--- config.mk ---
export PLATFORM = ihp-sg13g2
export DESIGN_NAME = imem_load_ctrl
export DESIGN_NICKNAME = d
export VERILOG_FILES = /design/src/rtl/imem_load_ctrl_pkg.sv /design/src/rtl/imem_load_ctrl_rise_det.sv /design/src/rtl/imem_load_ctrl.sv
export SDC_FILE = /design/constraint.sdc
export NUM_CORES = 1
export LEC_CHECK = 0
export ABC_CLOCK_PERIOD_IN_PS = 1300
export BUFFER_PORTS_ARGS = -buffer_cell sg13g2_buf_2
export CORE_MARGIN = 24
export CORE_UTILIZATION = 35
export CTS_BUF_LIST = sg13g2_buf_8
export DETAILED_ROUTE_END_ITERATION = 10
export GPL_ROUTABILITY_DRIVEN = 0
export SYNTH_ARGS = -nofsm -noshare
export SYNTH_HDL_FRONTEND = slang
export SYNTH_HIERARCHICAL = 1
export SYNTH_SLANG_ARGS = --single-unit
--- constraint.sdc ---
create_clock -name Clk -period 1.3 [get_ports Clk]
set_clock_uncertainty 0.1 [all_clocks]
set_input_delay 0.195 -clock Clk [delete_from_list [all_inputs] [get_ports Clk]]
set_output_delay 0.195 -clock Clk [all_outputs]
set_load 0.02 [all_outputs]
--- src/rtl/imem_load_ctrl_pkg.sv ---
// Shared constants and state encoding for the instruction-memory download controller.
// Latency: n/a (package only).
// Backpressure: n/a (package only).
package imem_load_ctrl_pkg;

  localparam int IMEM_DEPTH       = 32;
  localparam int IMEM_ADDR_W      = 5;
  localparam int IMEM_TIMEOUT_CYC = 260300;

  typedef enum logic [1:0] {
    IDLE = 2'd0,
    LOAD = 2'd1,
    DONE = 2'd2,
    ERR  = 2'd3
  } state_t;

endpackage

--- src/rtl/imem_load_ctrl_rise_det.sv ---
// Single-flop rising-edge detector; the flop resets to 1 so a level held high through reset is not an edge.
// Latency: rise is combinational in the cycle the input first reads 1.
// Backpressure: none.
//
// Ports:
//   Clk, Reset : clock, asynchronous active-high reset
//   d          : level input
//   rise       : high for the one cycle where d=1 and the previous sample was 0
module rise_det (
  input  logic Clk,
  input  logic Reset,
  input  logic d,
  output logic rise
);

  logic d_q;

  always_ff @(posedge Clk or posedge Reset) begin
    if (Reset) d_q <= 1'b1;
    else       d_q <= d;
  end

  assign rise = d & ~d_q;

endmodule

--- src/rtl/imem_load_ctrl.sv ---
// Program-download sequencer: holds the CPU and streams UART bytes into consecutive instruction-memory addresses.
// Latency: Load rise -> Cpu_hold one cycle later; Rx_valid -> registered Mem_we pulse one cycle later.
// Backpressure: none; the UART cannot be stalled, bytes outside a session or past a full memory are dropped.
//
// Ports:
//   Clk, Reset          : clock, asynchronous active-high reset
//   Load                : session request level (rising edge starts a session)
//   Rx_valid/Rx_data    : received byte strobe and data
//   Rx_fe               : framing-error strobe, aborts the session into ERR
//   PC                  : CPU fetch address, routed to Mem_addr outside a session
//   Mem_we/Mem_addr/Mem_wdata : instruction memory write/read port
//   Cpu_hold, Cpu_rst   : CPU stall level and restart pulse
//   Load_done, Err      : session-complete pulse, sticky framing-error flag
//   Byte_count          : bytes written in the current or last session
module imem_load_ctrl
  import imem_load_ctrl_pkg::*;
#(
  parameter int DEPTH       = IMEM_DEPTH,
  parameter int ADDR_W      = IMEM_ADDR_W,
  parameter int TIMEOUT_CYC = IMEM_TIMEOUT_CYC
) (
  input  logic              Clk,
  input  logic              Reset,
  input  logic              Load,
  input  logic              Rx_valid,
  input  logic [7:0]        Rx_data,
  input  logic              Rx_fe,
  input  logic [ADDR_W-1:0] PC,
  output logic              Mem_we,
  output logic [ADDR_W-1:0] Mem_addr,
  output logic [7:0]        Mem_wdata,
  output logic              Cpu_hold,
  output logic              Cpu_rst,
  output logic              Load_done,
  output logic              Err,
  output logic [ADDR_W:0]   Byte_count
);

  localparam int TMO_W = $clog2(TIMEOUT_CYC);
  localparam logic [ADDR_W:0] DEPTH_CNT = (ADDR_W+1)'(DEPTH);
  // The counter reads k-1 in the k-th idle cycle after a byte, so matching
  // TIMEOUT_CYC-2 here lands DONE exactly TIMEOUT_CYC cycles after that byte.
  localparam logic [TMO_W-1:0] TMO_LAST = TMO_W'(TIMEOUT_CYC - 2);

  state_t              state_q, state_d;
  logic                load_rise;
  logic                start;
  logic                accept;
  logic [ADDR_W-1:0]   ptr_q;
  logic [ADDR_W:0]     cnt_q;
  logic [TMO_W-1:0]    tmo_q;
  logic                we_q;
  logic [ADDR_W-1:0]   wa_q;
  logic [7:0]          wd_q;
  logic                err_q;

  rise_det u_load_rise (
    .Clk   (Clk),
    .Reset (Reset),
    .d     (Load),
    .rise  (load_rise)
  );

  assign start  = load_rise && (state_q == IDLE || state_q == ERR);
  // A framing error drops the byte that arrives with it; a full memory drops extras.
  assign accept = (state_q == LOAD) && Rx_valid && !Rx_fe && (cnt_q != DEPTH_CNT);

  always_ff @(posedge Clk or posedge Reset) begin
    if (Reset) state_q <= IDLE;
    else       state_q <= state_d;
  end

  always_comb begin
    state_d   = state_q;
    Cpu_hold  = 1'b0;
    Cpu_rst   = 1'b0;
    Load_done = 1'b0;
    Mem_addr  = PC;
    case (state_q)
      IDLE: begin
        if (load_rise) state_d = LOAD;
      end
      LOAD: begin
        Cpu_hold = 1'b1;
        Mem_addr = ptr_q;
        if (Rx_fe)
          state_d = ERR;
        else if (cnt_q == DEPTH_CNT || !Load || (!Rx_valid && tmo_q == TMO_LAST))
          state_d = DONE;
      end
      DONE: begin
        Cpu_hold  = 1'b1;
        Cpu_rst   = 1'b1;
        Load_done = 1'b1;
        state_d   = IDLE;
      end
      ERR: begin
        Cpu_hold = 1'b1;
        if (load_rise) state_d = LOAD;
      end
      default: state_d = IDLE;
    endcase
    // The final byte of a session is written in the DONE cycle, so the
    // registered write address overrides whatever the state would drive.
    if (we_q) Mem_addr = wa_q;
  end

  always_ff @(posedge Clk or posedge Reset) begin
    if (Reset) begin
      we_q  <= 1'b0;
      wa_q  <= '0;
      wd_q  <= '0;
      ptr_q <= '0;
      cnt_q <= '0;
      tmo_q <= '0;
      err_q <= 1'b0;
    end else begin
      we_q <= accept;
      if (accept) begin
        wa_q <= ptr_q;
        wd_q <= Rx_data;
      end
      if (start) begin
        ptr_q <= '0;
        cnt_q <= '0;
        tmo_q <= '0;
        err_q <= 1'b0;
      end else if (state_q == LOAD) begin
        if (accept) begin
          ptr_q <= ptr_q + ADDR_W'(1);
          cnt_q <= cnt_q + (ADDR_W+1)'(1);
        end
        if (Rx_valid) tmo_q <= '0;
        else          tmo_q <= tmo_q + TMO_W'(1);
        if (Rx_fe) err_q <= 1'b1;
      end
    end
  end

  assign Mem_we     = we_q;
  assign Mem_wdata  = wd_q;
  assign Err        = err_q;
  assign Byte_count = cnt_q;

endmodule

==> results of run 1 <==
==> worst max-delay path by stage <==
| stage | startpoint | depth (start not counted) | slack [ns] | to |
|---|---|---|---|---|
| after CTS | state_q[1] | 6 | -0.01 | Mem_addr[3] |
| final | state_q[1] | 6 | -0.003 | Mem_addr[3] |
| after global routing | state_q[1] | 6 | -0.06 | Mem_addr[3] |
| after floorplan | Load | 6 | 0.11 | tmo_q[16] |
| after detailed placement | Load | 8 | -0.06 | tmo_q[2] |
| after global placement | Load | 6 | 0.002 | tmo_q[6] |
==> routing by layer <==
| metal | GRT usage, % | part of all wire, % |
|---|---|---|
| Metal5 | 0 | 0 |
| Metal4 | 0 | 1.7 |
| Metal3 | 7.53 | 45 |
| Metal2 | 11.5 | 53 |
==> cell type report <==
type | instances | area [µm²] | area share (%)
clock buffers | 9 | 212 | 3.77
flip-flops and latches | 47 | 2310 | 41.0
clock inverters | 1 | 5.44 | 0.0968
repair buffers | 96 | 904 | 16.1
inverters | 19 | 105 | 1.87
multi-input cells | 188 | 2090 | 37.2
==> layout by cell type, fill, tap and decap left out, types with 6 or more instances in the layout <==
cell and n:
a21oi_1 12, buf_8 14, o21ai_1 14, nor2_1 27, dfrbpq_1 45, nand4_1 6
buf_2 49, buf_1 37, nor3_1 11, nand2_1 15, nand3_1 8, inv_1 19
and2_1 16, mux2_1 28
==> through the flow <==
step | cell area, µm² | hold WS [ns] | instances
finish | 5620 | 0.103 | 360
global route | 5620 | 0.0979 | 360
CTS | 5540 | 0.0979 | 355
detailed placement | 5260 | 0.199 | 340
global placement | 5260 | 0.199 | 340
floorplan | 4650 | 0.146 | 267
==> flip-flops by register name, indices dropped and copies added, names as in the netlist <==
name / cells
wa_q: 5
Mem_wdata: 8
ptr_q: 5
Byte_count: 6
Err: 1
state_q: 2
Mem_we: 1
tmo_q: 18
u_load_rise/d_q: 1
==> timing repair <==
item,in CTS,in global routing
setup buffers,5,5
pin swaps,1,2
resized for setup,5,7
hold buffers,0,0
endpoints found under the setup margin,7,28
cloned,0,0
==> worst max-delay path, stage by stage (launching register included) <==
cell      delay, ns
dfrbpq_2       0.20
buf_2          0.08
nand2b_2       0.10
buf_2          0.08
mux2_1         0.15
mux2_1         0.14
buf_8          0.09
==> power by group <==
group          switching [W]  total (W)  internal, W
Clock               0.000352   0.000863     0.000511
Combinational       0.000830    0.00161     0.000779
Sequential          0.000144    0.00255      0.00241
==> kinds of logic after synthesis <==
logic type	synth area share, %
and+or+nand+nor	23.8
DFF	49.6
AOI/OAI and AO/OA	6.67
muxes	12.2
buffers and inverters	5.86
xor gates and xnor gates	1.87
==> results by group, run 1 <==
Outcome
  – Status: complete, but fails checks
  – Violated checks: setup timing

GRT
  – First-pass GRT wire length: 13.9 mm
  – Initial antenna violation count: 0
  – Largest net degree at the start of global routing: 9
  – Overall Global Routing Usage: 4.64%
  – Total gr overflow: 0
  – Vias in the first global route: 2,200

Clocking
  – Root buffer cell: buf_8
  – Worst-Skew Late Latency: 0.18 ns
  – Clock transition at path regs: 0.03 ns
  – CTS buffer count: 9
  – CTS tree: done
  – TritonCTS sink count: 47
  – Clock buffer depth: 2
  – H-Tree Depth: 3

Place
  – # port buffers: 41
  – HPWL Detailed: 6.84 mm
  – Post-place setup slack: -0.0609 ns

Synthesis
  – Most numerous cell in the Yosys netlist: dfrbpq_1
  – Cell taking the most area after synthesis: dfrbpq_1
  – Mapped Cells: 267
  – Syn_nets: 285
  – Unique masters post-synth: 36
  – Seq/Total Area, Yosys: 49.6%
  – Synth warn: 4
  – Ranking of synthesized cells by area: dfrbpq_1 (50%), mux2_1 (11%), nor2_1 (4.4%), and2_1 (3.1%), o21ai_1 (2.7%)
  – Synthesized flop and latch total: 47
  – Post-synth top area share: 49.6%
  – Area of the mapped netlist: 4650 µm²
  – Syn Area/Cell: 17.4 µm²
  – Main synth FF type: dfrbpq_1
  – Post-synth top cells: dfrbpq_1 (47), mux2_1 (28), nor2_1 (28), inv_1 (19), and2_1 (16)

STA
  – Fin. Hold Viols: 0
  – Pins Over Slew Limit: 0
  – Fmax: 0.768 GHz
  – Max-fanout violation count: 0
  – Period Utilization, post-route: 100%
  – Post-route setup slack: -0.00253 ns
  – Tmin final: 1.30 ns
  – RSZ-0062 raised after global routing: true
  – Final setup vio count: 1
  – Slew @ Worst Pin: 0.242 ns
  – Setup TNS: -0.00253 ns
  – Slew HR: 90.3%

Route
  – Metal3 Wirelength: 3.92 mm
  – DRC: 0
  – Metal4 WL post-DR: 148 µm
  – WL/cell: 24.2 µm
  – DRT iter0 DRCs: 96
  – Via count: 2,120
  – Routed Antenna Nets: 0
  – Metal2 Routed Length: 4.65 mm
  – Routed vias/inst: 5.89
  – DRT Pass-1 Iters: 4
  – Final WL: 8.73 mm

Power and ir drop
  – Worst ir drop on vdd: 13.4 mV
  – Pwr/cell area: 894 nW/µm²
  – Pwr Total: 0.00503 W
  – Lkg Pwr: 468 nW

Floorplanning
  – Tapcell Cnt: 0
  – Initial Utilization: 36.8%
  – Die width: 163 µm
  – Num ports: 42
  – Die Area: 26,600 µm²
  – Core box area: 12,600 µm²
  – Site Rows: 29
  – Die extent in y: 163 µm

Hold path
  – Hold Crit Class: primary input to register
  – Worst Hold Path EP: u_load_rise/d_q
  – Worst hold start: Load
  – Hold path depth: 3

Worst setup path
  – R2r endpoint: tmo_q[6]
  – Critical Path Start Type: register
  – RR Startpoint: state_q[0]
  – FF-to-FF setup slack: 0.08 ns
  – Worst path arrival time: 1.01 ns
  – CP Max Fanout: 4
  – R2r worst-path depth: 5
  – Crit path capture type: output pin
  – WS Path Type: register to output pin
  – Worst EP required: 1.00 ns

Finish
  – Layout Utilization: 44.5%
  – Fillers: 767
  – Area delta synth->final: 21.0%
  – Layout cell share with drive strength beyond 1: 23.3%
  – Antenna cells: 0
  – Nets: 379

Run
  – Max Cap Viol: 0
(Power assumes the default switching activity.)
==> run 2: changes to the inputs <==
ABC_CLOCK_PERIOD_IN_PS = 1100   (was 1300)
CORE_ASPECT_RATIO = 0.9   (was not set)
SLEW_MARGIN = 20   (was not set)
clock period = 1.1 ns   (was 1.3 ns; I/O delays follow)
==> results by group, run 2 (synthesis results as in run 1) <==
STA
  – Tmin final: 1.26 ns
  – Pins Over Slew Limit: 0 (unchanged)
  – Fin. Hold Viols: 0 (unchanged)
  – Worst hold margin: 0.0782 ns (-0.0252 ns)
  – Final setup vio count: 45 (+44)
  – Max-fanout violation count: 0 (unchanged)
  – Slew @ Worst Pin: 0.244 ns (+0.00199 ns)
  – Fmax: 0.794 GHz
  – RSZ-0062 raised after global routing: true
  – Setup TNS: -4.41 ns (-4.41 ns)
  – Slew HR: 90.3% (about the same)
  – Post-route setup slack: -0.159 ns (-0.157 ns)
  – Period Utilization, post-route: 114%

Outcome
  – Violated checks: setup timing
  – Status: complete, but fails checks

Clocking
  – Worst-Skew Late Latency: 0.17 ns (about the same)
  – Clock transition at path regs: 0.03 ns (about the same)
  – Root buffer cell: buf_8
  – Clock buffer depth: 2 (unchanged)
  – H-Tree Depth: 3 (unchanged)
  – CTS buffer count: 9 (unchanged)
  – CTS tree: done
  – TritonCTS sink count: 47 (unchanged)

Worst setup path
  – WS Path Type: register to output pin
  – Critical path's slowest cell: dfrbpq_2
  – Most numerous cell on the critical path: buf_8
  – RR Startpoint: state_q[1]
  – Critical Path Start Type: register
  – Crit path capture type: output pin
  – Worst-path cell chain: buf_8 -> nand2b_1 -> buf_8 -> nor2_2 -> a21oi_2 -> o21ai_1 -> buf_2
  – Worst EP required: 0.83 ns (-0.17 ns)
  – CP Max Fanout: 8 (+4)
  – Crit path largest cell delay: 0.21 ns (about the same)
  – R2r endpoint: tmo_q[14]
  – Worst path arrival time: 0.99 ns (-0.02 ns)
  – R2r worst-path depth: 8 (+3)
  – FF-to-FF setup slack: -0.14 ns (-0.22 ns)

Finish
  – Max FFs per register: 18 (unchanged)
  – Most frequent cells in the layout: buf_1 (62), buf_2 (59), dfrbpq_1 (39), mux2_1 (28), inv_1 (24)
  – Cell area after layout: 6240 µm² (+11%)
  – Commonest non-fill, non-tap cell in the layout: buf_1
  – Fillers: 766 (-0.13%)
  – Top reg by flops: tmo_q
  – Nets: 421 (+11%)
  – Layout Utilization: 48.5% (+4.0 points)
  – Area delta synth->final: 34.2%
  – Layout cell share with drive strength beyond 1: 31.1% (+7.8 points)
  – Antenna cells: 0 (unchanged)

Route
  – DRT Pass-1 Iters: 4 (unchanged)
  – Metal4 WL post-DR: 197 µm (+33%)
  – DRC: 0 (unchanged)
  – WL/cell: 23.8 µm (-1.9%)
  – DRT iter0 DRCs: 103 (+7.3%)
  – Via count: 2,287 (+7.9%)
  – Routed vias/inst: 5.61 (-4.8%)
  – Final WL: 9.71 mm (+11%)
  – Metal3 Wirelength: 3.87 mm (-1.5%)
  – Routed Antenna Nets: 0 (unchanged)
  – Metal2 Routed Length: 5.64 mm (+21%)

Floorplanning
  – Num ports: 42 (unchanged)
  – Site Rows: 28 (-3.4%)
  – Tapcell Cnt: 0 (unchanged)
  – Die width: 169 µm (+3.8%)
  – Die extent in y: 157 µm (-3.6%)
  – Core box area: 12,900 µm² (+1.8%)
  – Initial Utilization: 36.2% (-0.64 points)
  – Die Area: 26,700 µm² (about the same)

Power and ir drop
  – Pwr/cell area: 1020 nW/µm² (+14%)
  – Worst ir drop on vdd: 10.7 mV (-20%)
  – Lkg Pwr: 448 nW (-4.3%)

Run
  – Max Cap Viol: 0 (unchanged)

Hold path
  – Worst Hold Path EP: u_load_rise/d_q
  – Hold Crit Class: primary input to register
  – Worst hold start: Load
  – Hold path depth: 3 (unchanged)

GRT
  – Total gr overflow: 0 (unchanged)
  – Largest net degree at the start of global routing: 9 (unchanged)
  – Overall Global Routing Usage: 4.94% (+0.30 points)
  – Vias in the first global route: 2,338 (+6.3%)
  – First-pass GRT wire length: 15.2 mm (+9.0%)
  – Initial antenna violation count: 0 (unchanged)

Place
  – # port buffers: 41 (unchanged)
  – HPWL Detailed: 7.24 mm (+5.8%)
  – Post-DP Area: 5570 µm² (+5.9%)
[run 2: cell count changes in the layout (fill, tap and decap cells not counted), sizes merged]
cell / previous run / this run
inv: 20 / 26
buf: 105 / 147
[run 2: power breakdown]
part / internal (W) / total, W / switching (W)
Clock: 0.000621 / 0.00108 / 0.000460
Combinational: 0.00114 / 0.00224 / 0.00110
Sequential: 0.00285 / 0.00303 / 0.000174
Total: 0.00462 / 0.00635 / 0.00173
[run 2: how the worst max path moves through the flow]
stage / startpoint / to / slack, ns
finish: state_q[0] / Mem_addr[1] / -0.16
global route: state_q[0] / Mem_addr[3] / -0.23
CTS: state_q[0] / Mem_addr[3] / -0.18
detailed placement: Load / tmo_q[17] / -0.15
global placement: Load / tmo_q[17] / -0.10
floorplan: state_q[1] / Mem_wdata[3] / -0.03
[run 2: per-layer routing]
| layer | up-vias | share of wire [%] | global-route usage (%) |
|---|---|---|---|
| Metal5 | - | 0 | 0 |
| Metal4 | 0 | 2.0 | 0 |
| Metal3 | 45 | 40 | 7.41 |
| Metal2 | 1011 | 58 | 13.1 |
| Metal1 | 1231 | - | - |
[run 2: layout make-up]
class                      instances  area [µm²]  area share, %
clock buffer                       9         212           3.40
clock inverter                     7        38.1          0.611
inverter                          19         107           1.72
multi-input combinational        188        2220           35.6
sequential                        47        2320           37.2
timing repair buffer             138        1340           21.5
[run 2: repair_timing]
| item | in CTS | in global routing |
|---|---|---|
| resized for setup | 29 | 21 |
| setup endpoints to repair | 29 | 50 |
| setup buffers | 8 | 10 |
| gates cloned | 0 | 0 |
| hold buffers | 0 | 0 |
| pin swaps | 16 | 17 |
[run 2: per-stage QoR]
step	total power (W)	instances	setup slack (ns)
after floorplan	0.00413	267	-0.0323
after global placement	0.00486	375	-0.102
after detailed placement	0.00491	375	-0.149
after CTS	0.00623	398	-0.175
after global routing	0.00669	408	-0.227
final	0.00635	408	-0.159
[run 2: worst max-delay path: cells and delay by family, from the launching register on]
| kind | cells | cell delay (ns) |
|---|---|---|
| buffers and inverters | 3 | 0.32 |
| and+or+nand+nor | 2 | 0.15 |
| AOI/OAI and AO/OA | 2 | 0.14 |
| DFF | 1 | 0.21 |
==> run 3: changes to the inputs <==
ABC_AREA = 1   (was not set)
==> results by group, run 3 <==
Power and ir drop
  – Clock share of power: 18.3% (+1.3 points)
  – Sw Share: 26.4% (-0.89 points)
  – Lkg Pwr: 380 nW (-15%)
  – Worst ir drop on vdd: 7.92 mV (-26%)
  – Pwr/cell area: 1020 nW/µm² (+0.18%)
  – Comb power frac: 30.9% (-4.4 points)
  – Reg power frac: 50.8% (+3.2 points)
  – Net switching power: 0.00155 W (-10%)
  – Cell-internal power: 0.00432 W (-6.4%)

Synthesis
  – Ranking of synthesized cells by area: dfrbpq_1 (55%), nand2_1 (5.2%), nor2_1 (5.0%), inv_1 (4.3%), nor3_1 (3.9%)
  – Main synth FF type: dfrbpq_1
  – Cell taking the most area after synthesis: dfrbpq_1
  – Post-synth top cells: dfrbpq_1 (47), inv_1 (33), nand2_1 (30), nor2_1 (29), nor3_1 (18)
  – Post-synth top area share: 55.1% (+5.5 points)
  – Syn Area/Cell: 16.1 µm² (-7.6%)
  – Syn_nets: 278 (-2.5%)
  – Synth warn: 4 (unchanged)
  – Unique masters post-synth: 26 (-28%)
  – Seq/Total Area, Yosys: 55.1% (+5.5 points)
  – Synthesized flop and latch total: 47 (unchanged)
  – Mapped Cells: 260 (-2.6%)
  – Area of the mapped netlist: 4180 µm² (-10%)
  – Most numerous cell in the Yosys netlist: dfrbpq_1

Clocking
  – Root buffer cell: buf_8
  – Clock transition at path regs: 0.03 ns (about the same)
  – CTS buffer count: 9 (unchanged)
  – CTS tree: done
  – # hold bufs at CTS: 0 (unchanged)
  – Clock buffer depth: 2 (unchanged)
  – H-Tree Depth: 3 (unchanged)
  – Worst-Skew Late Latency: 0.18 ns (about the same)
  – TritonCTS sink count: 47 (unchanged)

Worst setup path
  – Crit path largest cell delay: 0.19 ns (-0.02 ns)
  – Critical Path Start Type: register
  – Buffers & Inverters on Critical Path: 6 (+3)
  – FF-to-FF setup slack: -0.10 ns (+0.04 ns)
  – Critical path's slowest cell: dfrbpq_2
  – R2r endpoint: tmo_q[10]
  – Worst path arrival time: 1.15 ns (+0.16 ns)
  – R2r worst-path depth: 11 (+3)
  – CP Max Fanout: 8 (unchanged)
  – RR Startpoint: state_q[0]
  – WS Path Type: register to register
  – Worst-path cell chain: inv_2 -> nor2_2 -> buf_2 -> buf_8 -> buf_1 -> nor2_2 -> nand2_2 -> o21ai_1 -> buf_1 -> buf_8 -> nor3_1
  – Crit path capture type: register
  – Delay-heaviest family, CP: buffers and inverters
  – Worst EP required: 1.05 ns (+0.22 ns)

Finish
  – Max FFs per register: 18 (unchanged)
  – Top reg by flops: tmo_q
  – Commonest non-fill, non-tap cell in the layout: buf_1
  – Multi-input logic area: 1790 µm² (-20%)
  – Layout cell share with drive strength beyond 1: 37.4% (+6.3 points)
  – Fillers: 675 (-12%)
  – Cell area after layout: 5760 µm² (-7.7%)
  – Most frequent cells in the layout: buf_1 (60), buf_2 (53), dfrbpq_1 (37), inv_1 (34), nand2_1 (24)
  – Nets: 406 (-3.6%)
  – Flip-flop and latch area: 2320 µm² (+0.16%)
  – Antenna cells: 0 (unchanged)
  – Area delta synth->final: 37.7%

Run
  – Max Cap Viol: 0 (unchanged)

Place
  – HPWL Detailed: 6.48 mm (-11%)
  – Post-place setup slack: -0.0778 ns (+0.0715 ns)
  – # port buffers: 41 (unchanged)
  – Post-DP Area: 5030 µm² (-9.8%)

STA
  – Fmax: 0.832 GHz (+4.7%)
  – Post-route setup slack: -0.102 ns (+0.0571 ns)
  – Max-fanout violation count: 0 (unchanged)
  – Slew @ Worst Pin: 0.257 ns (+0.0130 ns)
  – Slew HR: 89.7% (-0.52 points)
  – RSZ-0062 raised after global routing: true
  – Final setup vio count: 48 (+6.7%)
  – Setup TNS: -2.94 ns (+1.47 ns)
  – Period Utilization, post-route: 109% (-5.2 points)
  – Tmin final: 1.20 ns (-0.0571 ns)
  – Fin. Hold Viols: 0 (unchanged)
  – Pins Over Slew Limit: 0 (unchanged)

Outcome
  – Violated checks: setup timing
  – Status: complete, but fails checks

Route
  – Metal2 Routed Length: 4.64 mm (-18%)
  – Metal3 Wirelength: 3.75 mm (-3.1%)
  – Routed vias/inst: 5.25 (-6.4%)
  – Via count: 2,062 (-9.8%)
  – Final WL: 8.52 mm (-12%)
  – Routed Antenna Nets: 0 (unchanged)
  – DRT iter0 DRCs: 102 (-0.97%)
  – DRT Pass-1 Iters: 4 (unchanged)
  – DRC: 0 (unchanged)
  – Metal4 WL post-DR: 134 µm (-32%)
  – WL/cell: 21.7 µm (-8.8%)

GRT
  – Overall Global Routing Usage: 4.87% (-0.067 points)
  – Total gr overflow: 0 (unchanged)
  – Vias in the first global route: 2,227 (-4.7%)
  – Initial antenna violation count: 0 (unchanged)
  – First-pass GRT wire length: 13.7 mm (-9.8%)
  – Largest net degree at the start of global routing: 9 (unchanged)

Floorplanning
  – Site Rows: 26 (-7.1%)
  – Die width: 163 µm (-3.7%)
  – Initial Utilization: 36.9% (+0.79 points)
  – Core box area: 11,300 µm² (-12%)
  – Die Area: 24,800 µm² (-7.1%)
  – Num ports: 42 (unchanged)
  – Die extent in y: 152 µm (-3.6%)
  – Tapcell Cnt: 0 (unchanged)

Hold path
  – Hold path depth: 2 (-1)
  – Worst hold start: Rx_data[4]
  – Hold Crit Class: primary input to register
  – Worst Hold Path EP: Mem_wdata[4]
-- run 3: routing by layer --
layer	up-vias	GRT usage [%]	share of wire [%]
Metal5	-	0	0
Metal4	0	0	1.6
Metal3	20	7.80	44
Metal2	893	12.1	54
Metal1	1149	-	-
-- run 3: logic make-up after synthesis --
kind of cell,share of synthesized area (%)
xor+xnor,1.04
buf+inv,6.90
flops,55.1
compound gates,8.80
mux,3.47
simple gates,24.7
-- run 3: worst max path at each step --
stage | start | to | slack, ns | cells past startpoint
after CTS | state_q[0] | Byte_count[5] | -0.09 | 10
after global routing | state_q[0] | Mem_addr[4] | -0.17 | 9
final | state_q[0] | tmo_q[10] | -0.10 | 11
after floorplan | tmo_q[2] | tmo_q[16] | -0.01 | 10
after global placement | state_q[1] | Byte_count[5] | -0.06 | 8
after detailed placement | Load | tmo_q[16] | -0.08 | 11
-- run 3: per-stage QoR --
stage	power, W	util [%]	cells	hold slack (ns)
after floorplan	0.00382	-	260	0.116
after global placement	0.00442	44.4	359	0.179
after detailed placement	0.00445	44.4	359	0.183
after CTS	0.00571	48.9	387	0.0710
after global routing	0.00618	50.9	393	0.0619
final	0.00588	50.9	393	0.0766
-- run 3: what timing repair did --
item / 4_1_cts / 5_1_grt
setup endpoints to repair: 46 / 51
endpoints found under the hold margin: 0 / 0
resized for setup: 37 / 26
setup buffers: 12 / 8
pin swaps: 23 / 18
-- run 3: final cells by class --
| cell class | instances | share of cell area [%] |
|---|---|---|
| clock buffer | 9 | 3.69 |
| clock inverter | 7 | 0.662 |
| inverter | 38 | 4.25 |
| multi-input combinational | 169 | 31.0 |
| sequential | 47 | 40.3 |
| timing repair buffer | 123 | 20.1 |
-- run 3: power by group through the flow --
stage	Sequential (W)	Combinational, W	Clock, W
after floorplan	0.00312	0.000706	0
after global placement	0.00299	0.00143	0
after detailed placement	0.00300	0.00145	0
after CTS	0.00298	0.00162	0.00110
after global routing	0.00301	0.00198	0.00118
final	0.00298	0.00182	0.00108
